`config.mk`:
```
export PLATFORM = ihp-sg13g2
export DESIGN_NAME = logic_reduce_pipe
export DESIGN_NICKNAME = d
export VERILOG_FILES = /design/src/rtl/logic_reduce_pipe.sv
export SDC_FILE = /design/constraint.sdc
export NUM_CORES = 1
export LEC_CHECK = 0
export BUFFER_PORTS_ARGS = -buffer_cell sg13g2_buf_2
export CAP_MARGIN = 30
export CORE_AREA = 22 22 85 88
export CTS_CLUSTER_DIAMETER = 40
export DETAILED_ROUTE_END_ITERATION = 16
export DIE_AREA = 0 0 107 110
export PLACE_DENSITY = 0.81
export SYNTH_ARGS = -nofsm -noshare
export SYNTH_HDL_FRONTEND = slang
export SYNTH_SLANG_ARGS = --single-unit
```
`constraint.sdc`:
```
create_clock -name clk -period 1.31 [get_ports clk]
set_input_delay 0.131 -clock clk [delete_from_list [all_inputs] [get_ports clk]]
set_output_delay 0.131 -clock clk [all_outputs]
set_load 0.01 [all_outputs]
```
`src/rtl/logic_reduce_pipe.sv`:
```
// Run-time selectable AND/OR/XOR/NAND reduction across NUM_IN lanes, followed by
// a DEPTH-stage registered pipeline with valid tracking, stall, flush and a saturating result counter.
module logic_reduce_pipe #(
    parameter int unsigned WIDTH  = 1,
    parameter int unsigned NUM_IN = 2,
    parameter int unsigned DEPTH  = 2,
    parameter int unsigned CNT_W  = 16
) (
    input  logic                    clk,
    input  logic                    rst,
    input  logic                    en,
    input  logic                    flush,
    input  logic [1:0]              op,
    input  logic                    in_valid,
    input  logic [NUM_IN*WIDTH-1:0] in_data,
    output logic                    out_valid,
    output logic [WIDTH-1:0]        out_data,
    output logic [CNT_W-1:0]        out_cnt
);

    generate
        if (NUM_IN < 2 || NUM_IN > 16) begin : g_bad_num_in
            $error("logic_reduce_pipe: NUM_IN must be in 2..16");
        end
        if (DEPTH < 1 || DEPTH > 8) begin : g_bad_depth
            $error("logic_reduce_pipe: DEPTH must be in 1..8");
        end
        if (WIDTH < 1 || CNT_W < 1) begin : g_bad_width
            $error("logic_reduce_pipe: WIDTH and CNT_W must be at least 1");
        end
    endgenerate

    typedef enum logic [1:0] {
        OP_AND  = 2'b00,
        OP_OR   = 2'b01,
        OP_XOR  = 2'b10,
        OP_NAND = 2'b11
    } op_e;

    op_e              op_sel;
    logic [WIDTH-1:0] and_r;
    logic [WIDTH-1:0] or_r;
    logic [WIDTH-1:0] xor_r;
    logic [WIDTH-1:0] red;

    assign op_sel = op_e'(op);

    always_comb begin
        and_r = '1;
        or_r  = '0;
        xor_r = '0;
        for (int unsigned i = 0; i < NUM_IN; i++) begin
            and_r = and_r & in_data[i*WIDTH +: WIDTH];
            or_r  = or_r  | in_data[i*WIDTH +: WIDTH];
            xor_r = xor_r ^ in_data[i*WIDTH +: WIDTH];
        end
    end

    always_comb begin
        red = and_r;
        case (op_sel)
            OP_AND:  red = and_r;
            OP_OR:   red = or_r;
            OP_XOR:  red = xor_r;
            OP_NAND: red = ~and_r;
            default: red = and_r;
        endcase
    end

    logic [WIDTH-1:0] stage_data [DEPTH];
    logic [DEPTH-1:0] stage_valid;
    logic [WIDTH-1:0] src_data   [DEPTH];
    logic [DEPTH-1:0] src_valid;

    // Each stage is fed by the reduction (stage 0) or by the stage before it.
    generate
        for (genvar k = 0; k < DEPTH; k++) begin : g_stage
            if (k == 0) begin : g_head
                assign src_data[k]  = red;
                assign src_valid[k] = in_valid;
            end else begin : g_body
                assign src_data[k]  = stage_data[k-1];
                assign src_valid[k] = stage_valid[k-1];
            end

            always_ff @(posedge clk) begin
                if (rst) begin
                    stage_data[k]  <= '0;
                    stage_valid[k] <= 1'b0;
                end else begin
                    if (en) begin
                        stage_data[k] <= src_data[k];
                    end
                    // Flush only touches valid flags; data keeps following en.
                    if (flush) begin
                        stage_valid[k] <= 1'b0;
                    end else if (en) begin
                        stage_valid[k] <= src_valid[k];
                    end
                end
            end
        end
    endgenerate

    logic final_load;

    assign final_load = en && !flush && src_valid[DEPTH-1];

    always_ff @(posedge clk) begin
        if (rst) begin
            out_cnt <= '0;
        end else if (final_load && !(&out_cnt)) begin
            out_cnt <= out_cnt + CNT_W'(1);
        end
    end

    assign out_valid = stage_valid[DEPTH-1];
    assign out_data  = stage_data[DEPTH-1];

endmodule

```
==> flow_metrics.tcl, run 1 <==
set metrics [dict create \
    routedWlPerCell_um 21.59 \
    slack_of_the_worst_reg_to_reg_path_ps 70 \
    total_track_usage_pct 4.717 \
    hold_buffers 0 \
    worst_setup_path_start_kind "flip-flop" \
    cell_internal_power_mw 0.9181 \
    area_growth_from_synthesis_to_layout_pct 22.79 \
    drive_gt1_share_pct 21.14 \
    vdd_drop_max_v 0.002779 \
    cts_inserted_buffers 5 \
    drt.antenna.violating_nets 0 \
    critical_path_peak_fanout 5 \
    tritoncts_clock_tree "done" \
    n_antenna_cell 0 \
    hold_class "in -> reg" \
    classification_of_the_worst_setup_path "reg -> reg" \
    post-route-util_pct 59.77 \
    slew_headroom_pct 88.31 \
    syn_inst 121 \
    total_placed_cells_including_tap_cells 169 \
    core_area_um2 4041 \
    static-leakage-power_nw 107.0 \
    totalWireLength_um 3778 \
    wl_metal2_um 2207 \
    synth_area_um2 1967 \
    maximum_frequency_from_static_timing_analysis_mhz 803.7 \
    final_critical_period_ps 1244 \
    final_cells 175 \
    cts.sink_count 20 \
    pin_count_of_the_biggest_net_entering_global_routing 9 \
    power-per-cell-area_nw_per_um2 440.4 \
    routed_via_density 5.566 \
    grt_pass1_wl_um 6012 \
    yosys.cell_types.count 26 \
    h-tree-depth 2 \
    yosysSeqAreaShare_pct 49.82 \
    route.metal4.wl_um 74 \
    buffer_ports.inserted 26 \
    floorplan.die.width_um 107 \
    synth_top_flop_cell "dfrbpq_1" \
    post-place-ws_ps 117.4 \
    dr_wl_metal3_um 1496 \
    p_comb_share_pct 3.9 \
    data_required_time_of_the_critical_path_ps 1390 \
    yosys_register_bits 20 \
    final_critical_path_setup_slack_ps 65.74 \
    start_util_pct 48.68 \
    tightest_slew_ps 293.1 \
    placement_rows 17 \
    element_type_at_the_critical_path_end "flip-flop" \
    drv_slew 0 \
    data_arrival_at_the_endpoint_of_the_critical_path_ps 1320 \
    drt_drc_violations_left 0 \
    dr.first_iter.drc_count 55 \
    finalWeightedCongestion 0.4953 \
    setup_viol 0 \
    clk_pin_slew_worst_paths_ps 50 \
    design.die.area_um2 11770 \
    synthesis.yosys.warnings 1 \
    cts_root_buffer "buf_2" \
    synth_area_leader_cell "dfrbpq_1" \
    nets 186 \
    min_period_over_period_pct 94.98 \
    switching_share_pct 13.67 \
    final_hold_viol_count 0 \
    share_clk_of_total_power_pct 18.2 \
    post_synth_main_area_contributors "dfrbpq_1, a21oi_1, nor2_1, mux2_1, nor3_1" \
    drt_first_pass_iters 4 \
    floorplan.die.height_um 110 \
    tap-cell-count 0 \
    top_level_ports 27 \
    synthMostInstantiatedCell "dfrbpq_1" \
    synth.cells.most_frequent "dfrbpq_1, nor2_1, a21oi_1" \
    route.vias.total 974 \
    highest-signal-layer "Metal4" \
    synthesis.area_per_instance_um2 16.25 \
    seq_power_share_pct 77.9 \
    grt_remaining_overflow 0 \
    worst_skew_pair.late_latency_ps 190 \
    fin_worst_skew_ps 3.853 \
    cts_repair_resize_count 0 \
    p_sw_mw 0.1454 \
    totalNegativeSetupSlack_ps 0 \
    drv_fanout 0 \
    antenna_violations_before_repair 0 \
    status "complete, no violations" \
    max-clock-path-buffers 2 \
    max_cap_viol_count 0 \
    number_of_global_route_vias_before_repair 967 \
    dpl.hpwl_um 3097 \
    yosys.area.top_type_share_pct 49.82 \
]
layer usage:
metal   vias to the layer above  track usage (%)
Metal1                      531                -
Metal5                        -                0
Metal2                      424            12.70
Metal4                        0                0
Metal3                       19            6.815
stage by stage:
step                      hold slack [ps]  instance area (um^2)  total power [mW]
after floorplan                     189.7                  2105            0.8651
after global placement              266.7                  2361            0.8807
after detailed placement            267.6                  2361            0.8824
after CTS                           64.08                  2406             1.070
after global routing                49.57                  2415             1.100
final                               73.56                  2415             1.064
critical path, cell delays in order, from the launching register on:
cell,delay (ps)
dfrbpq_1,230
nand3_1,240
or4_1,340
nor3_1,130
mux2_1,190
power by group through the flow:
stage               clock network (mW)  registers, mW  logic, mW
global route                     0.226          0.826     0.0476
detailed placement                   0          0.842     0.0403
floorplan                            0          0.842     0.0230
global placement                     0          0.842     0.0389
CTS                              0.201          0.828     0.0405
finish                           0.193          0.829     0.0417
final timing paths:
kind / startpoint / to / depth (start not counted)
min reg2reg: stage_data[0]$_DFFE_PP_ / stage_data[1]$_SDFFCE_PN0P_ / 2
min: flush / out_valid$_SDFFE_PP0P_ / 2
max reg2reg: out_cnt[4]$_SDFFE_PP0P_ / out_cnt[10]$_SDFFE_PP0P_ / 4
max: out_cnt[4]$_SDFFE_PP0P_ / out_cnt[10]$_SDFFE_PP0P_ / 4
cell usage in the layout (no fill, tap or decap), drive strengths merged:
cell type | netlist | layout
o21ai | 7 | 7
a21oi | 13 | 13
or3 | 1 | 1
a21o | 1 | 1
mux2 | 6 | 6
nand4 | 3 | 3
and4 | 2 | 2
nand2 | 7 | 7
nand3b | 2 | 2
nor2b | 4 | 4
inv | 9 | 9
nand3 | 5 | 5
dfrbpq | 20 | 20
nor4 | 4 | 4
tiehi | 1 | 20
buf | 3 | 38
or2 | 2 | 2
and2 | 2 | 2
nor3 | 11 | 11
a221oi | 1 | 1
or4 | 1 | 1
nor2 | 15 | 15
and3 | 1 | 1
logic make-up (layout without fill, tap and decap cells):
logic type      after synthesis  in the layout  share of synthesized area, %
other cells                   1             20                        0.3690
mux                           6              6                         5.535
simple gates                 60             60                         29.98
buf+inv                      12             47                         3.690
compound gates               22             22                         10.61
flops                        20             20                         49.82
area by class of cell:
type / instances / area (um^2)
inverters: 9 / 48.99
tie cells: 20 / 145.2
multi-input cells: 88 / 907.2
clock buffers: 5 / 45.36
repair buffers: 33 / 288.5
flip-flops and latches: 20 / 979.8
fillers: 237 / 1626
sequential cells by signal (all words and copies together) (netlist names):
signal / flops
out_cnt: 16
out_valid: 1
src_valid: 1
stage_data: 2
what timing repair did:
action | in CTS | in global routing
hold endpoints to repair | 0 | 0
setup buffers | 0 | 1
setup endpoints to repair | 0 | 2
Power figures use the tool's default switching activity.
==> run 2: changes to the inputs <==
Settings changed: REMOVE_ABC_BUFFERS set to 1.
==> flow_metrics.tcl, run 2 (synthesis gave the netlist of run 1 again) <==
set metrics [dict create \
    max-clock-path-buffers 2 \
    antenna_violations_before_repair 0 \
    totalWireLength_um 3954 \
    route.vias.total 982 \
    tightest_slew_ps 292.9 \
    switching_share_pct 14.63 \
    hold_class "in -> reg" \
    drt.antenna.violating_nets 0 \
    final_critical_period_ps 1211 \
    tap-cell-count 0 \
    layout.filler_cells 216 \
    largestRegisters "out_cnt: 16 flops, stage_data: 2 flops" \
    pin_count_of_the_biggest_net_entering_global_routing 9 \
    min_period_over_period_pct 92.45 \
    register_ranked_first_by_flip_flop_count "out_cnt" \
    power-per-cell-area_nw_per_um2 437.9 \
    final_hold_viol_count 0 \
    cts.sink_count 20 \
    largest_register_ffs 16 \
    n_antenna_cell 0 \
    tritoncts_clock_tree "done" \
    grt_pass1_wl_um 6069 \
    dpl.hpwl_um 3103 \
    worst_skew_pair.late_latency_ps 190 \
    data_arrival_at_the_endpoint_of_the_critical_path_ps 1250 \
    classification_of_the_worst_setup_path "reg -> reg" \
    postCtsSetupBuffers 0 \
    drv_fanout 0 \
    routedWlPerCell_um 22.09 \
    total_track_usage_pct 4.825 \
    vdd_drop_max_v 0.002730 \
    cts_root_buffer "buf_2" \
    status "complete, no violations" \
    drt_first_pass_iters 4 \
    h-tree-depth 2 \
    placement_rows 17 \
    cell_internal_power_mw 0.9168 \
    max_cap_viol_count 0 \
    slew_headroom_pct 88.32 \
    rsz0062_at_grt "false" \
    core_area_um2 4041 \
    element_type_at_the_critical_path_end "flip-flop" \
    cts_inserted_buffers 5 \
    start_util_pct 48.68 \
    routed_via_density 5.486 \
    worst_setup_path_start_kind "flip-flop" \
    p_comb_share_pct 4.0 \
    totalNegativeSetupSlack_ps 0 \
    critical_path_peak_fanout 6 \
    floorplan.die.width_um 107 \
    ff2ff_path_depth 6 \
    final_cells 179 \
    number_of_global_route_vias_before_repair 979 \
    maximum_frequency_from_static_timing_analysis_mhz 825.7 \
    top_level_ports 27 \
    area_growth_from_synthesis_to_layout_pct 24.72 \
    drive_gt1_share_pct 21.79 \
    cts_repair_resize_count 0 \
    mostFrequentLayoutCells "buf_2, dfrbpq_1, tiehi" \
    dr.first_iter.drc_count 60 \
    data_required_time_of_the_critical_path_ps 1350 \
    hold_buffers 0 \
    total_placed_cells_including_tap_cells 167 \
    fin_worst_skew_ps 6.301 \
    setup_viol 0 \
    layout.cells.most_common "buf_2" \
    static-leakage-power_nw 108.8 \
    floorplan.die.height_um 110 \
    share_clk_of_total_power_pct 18.9 \
    drv_slew 0 \
    smallest_hold_slack_ps 78.03 \
    grt_remaining_overflow 0 \
    buffer_ports.inserted 26 \
    finalWeightedCongestion 0.4744 \
    clk_pin_slew_worst_paths_ps 60 \
    drt_drc_violations_left 0 \
    seq_power_share_pct 77.1 \
    cell_depth_of_the_worst_min_delay_path 2 \
    nets 190 \
    p_sw_mw 0.1572 \
    design.die.area_um2 11770 \
]
[run 2: routing by layer]
metal / track usage, % / up-vias / routed length, um
Metal3: 6.401 / 23 / 1455
Metal1: - / 541 / -
Metal4: 0 / 0 / 129
Metal5: 0 / - / 0
Metal2: 13.73 / 418 / 2369
[run 2: power groups by stage]
stage	sequential [mW]	combinational, mW	clock, mW
global route	0.825	0.0488	0.234
detailed placement	0.842	0.0415	0
CTS	0.827	0.0416	0.210
global placement	0.842	0.0384	0
finish	0.828	0.0430	0.203
floorplan	0.842	0.0186	0
[run 2: layout make-up]
cell class	instances	area [um^2]	area share [%]
inverters	9	48.99	1.997
clock buffers	5	45.36	1.849
multi-input cells	88	907.2	36.98
flip-flops and latches	20	979.8	39.94
repair buffers	37	326.6	13.31
tie cells	20	145.2	5.917
[run 2: worst paths after layout]
| kind | start | to | slack, ps |
|---|---|---|---|
| worst max-delay path | out_cnt[3]$_SDFFE_PP0P_ | out_cnt[14]$_SDFFE_PP0P_ | 100 |
| worst min-delay path | flush | src_valid[1]$_SDFFE_PP0P_ | 80 |
| worst max register to register | out_cnt[3]$_SDFFE_PP0P_ | out_cnt[14]$_SDFFE_PP0P_ | 100 |
| worst min register to register | stage_data[0]$_DFFE_PP_ | stage_data[1]$_SDFFCE_PN0P_ | 300 |
[run 2: per-stage QoR]
step,worst slack (ps),util [%],cell area (um^2),power (mW)
final,98.94,60.71,2453,1.074
after global routing,11.36,60.71,2453,1.108
after CTS,73.21,59.18,2391,1.079
after detailed placement,87.76,58.06,2346,0.8836
after global placement,146.6,58.06,2346,0.8803
after floorplan,162.4,-,2081,0.8608
[run 2: critical path: stages, from the launching register on]
cell      delay, ps
dfrbpq_1        220
nand3_1         170
buf_2           130
nor4_2          120
buf_2           140
nand3_1         100
a221oi_1        180
==> run 3: changes to the inputs <==
Settings changed: GPL_ROUTABILITY_DRIVEN set to 0, GPL_TIMING_DRIVEN set to 0.
==> flow_metrics.tcl, run 3 (synthesis gave the netlist of run 1 again) <==
set metrics [dict create \
    status "complete, no violations" \
    worst_setup_path_start_kind "flip-flop" \
    antenna_violations_before_repair 0 \
    mostFrequentLayoutCells "buf_2, dfrbpq_1, tiehi" \
    worst_skew_pair.late_latency_ps 190 \
    design.die.area_um2 11770 \
    min_period_over_period_pct 96.64 \
    tritoncts_clock_tree "done" \
    n_antenna_cell 0 \
    worstReg2RegEnd "out_cnt[10]$_SDFFE_PP0P_" \
    register_ranked_first_by_flip_flop_count "out_cnt" \
    worst_path_cell_trace "nand3_1, or4_1, nor3_1, mux2_1" \
    crit_start "out_cnt[4]$_SDFFE_PP0P_" \
    fin_worst_skew_ps 3.921 \
    hold_class "in -> reg" \
    data_required_time_of_the_critical_path_ps 1390 \
    routed_via_density 5.470 \
    ff2ff_path_depth 4 \
    tap-cell-count 0 \
    h-tree-depth 2 \
    totalNegativeSetupSlack_ps 0 \
    max-clock-path-buffers 2 \
    critical-path-slowest-cell "or4_1" \
    route.vias.total 990 \
    slack_of_the_worst_reg_to_reg_path_ps 40 \
    crit_path_end "out_cnt[10]$_SDFFE_PP0P_" \
    layout.cells.most_common "buf_2" \
    nets 192 \
    vdd_drop_max_v 0.003195 \
    max_cap_viol_count 0 \
    drive_gt1_share_pct 21.55 \
    maximum_frequency_from_static_timing_analysis_mhz 789.9 \
    number_of_global_route_vias_before_repair 934 \
    power-per-cell-area_nw_per_um2 432.9 \
    post-place-ws_ps 25.52 \
    data_arrival_at_the_endpoint_of_the_critical_path_ps 1340 \
    area_growth_from_synthesis_to_layout_pct 25.46 \
    placement_rows 17 \
    cts_root_buffer "buf_2" \
    start_util_pct 48.68 \
    totalWireLength_um 3960 \
    critPathBufInv 0 \
    final_hold_viol_count 0 \
    drt.antenna.violating_nets 0 \
    drt_first_pass_iters 4 \
    critical_path.max_stage_delay_ps 340 \
    element_type_at_the_critical_path_end "flip-flop" \
    floorplan.die.height_um 110 \
    drv_slew 0 \
    routedWlPerCell_um 21.88 \
    buffer_ports.inserted 26 \
    grt_remaining_overflow 0 \
    largest_register_ffs 16 \
    dr.first_iter.drc_count 41 \
    tightest_slew_ps 322.9 \
    final_critical_period_ps 1266 \
    cp_top_family "simple AND/OR/NAND/NOR gates" \
    hold_buffers 0 \
    clk_pin_slew_worst_paths_ps 60 \
    static-leakage-power_nw 103.9 \
    dpl.hpwl_um 3107 \
    grt_pass1_wl_um 5932 \
    pin_count_of_the_biggest_net_entering_global_routing 9 \
    cts.sink_count 20 \
    final_critical_path_setup_slack_ps 43.97 \
    drv_fanout 0 \
    drt_drc_violations_left 0 \
    floorplan.die.width_um 107 \
    r2r_start "out_cnt[4]$_SDFFE_PP0P_" \
    critical_path_peak_fanout 5 \
    largestRegisters "out_cnt: 16 flops, stage_data: 2 flops" \
    cts_inserted_buffers 5 \
    core_area_um2 4041 \
    top_level_ports 27 \
    classification_of_the_worst_setup_path "reg -> reg" \
    setup_viol 0 \
    total_track_usage_pct 4.726 \
    slew_headroom_pct 87.12 \
    worstSetupPathDepth 4 \
]
## run 3: changes by cell type in the layout (fill, tap and decap cells not counted), sizes merged
cell	delta
buf	+2
## run 3: timing repair
action                     4_1_cts  5_1_grt
setup buffers                    0        8
gates resized for setup          0        1
setup endpoints to repair        0        7
## run 3: worst register-to-register path: cells and delay by family (launching register included)
family        cells  stage delay [ps]
mux               1              190
simple gates      3              730
flops             1              230
## run 3: layout make-up
type	instances	area [um^2]
Fill cell	235	1573
Sequential cell	20	979.8
Multi-Input combinational cell	88	907.2
Timing Repair Buffer	39	341.1
Tie cell	20	145.2
Inverter	9	48.99
Clock buffer	5	45.36
## run 3: metrics by stage
step / utilization, % / instances / total power, mW / hold WS (ps) / instance area, um^2
3_5_place_dp: 58.24 / 168 / 0.8840 / 271.0 / 2353
5_1_grt: 61.07 / 181 / 1.099 / 44.72 / 2468
3_3_place_gp: 57.34 / 163 / 0.8790 / 265.5 / 2317
6_report: 61.07 / 181 / 1.068 / 71.73 / 2468
4_1_cts: 59.36 / 173 / 1.077 / 55.15 / 2399
2_1_floorplan: - / 137 / 0.8608 / 183.7 / 2081
## run 3: power breakdown
part	total, mW	switching, mW	internal, mW
clock	0.196	0.121	0.0758
combinational	0.0433	0.0274	0.0158
sequential	0.828	0.00179	0.827
total	1.07	0.150	0.918
## run 3: worst min path at each step
stage | startpoint | endpoint | slack, ps | cells after the start
finish | flush | out_valid$_SDFFE_PP0P_ | 70 | 2
CTS | flush | out_valid$_SDFFE_PP0P_ | 60 | 2
floorplan | rst | out_cnt[15]$_SDFFE_PP0P_ | 180 | 1
global placement | flush | out_valid$_SDFFE_PP0P_ | 270 | 2
global route | flush | out_valid$_SDFFE_PP0P_ | 40 | 2
detailed placement | flush | out_valid$_SDFFE_PP0P_ | 270 | 2
## run 3: per-layer routing
| metal | track usage (%) | vias to the layer above | routed length (um) |
|---|---|---|---|
| Metal5 | 0 | - | 0 |
| Metal4 | 0 | 0 | 119 |
| Metal3 | 6.210 | 27 | 1385 |
| Metal2 | 13.52 | 421 | 2455 |
| Metal1 | - | 542 | - |
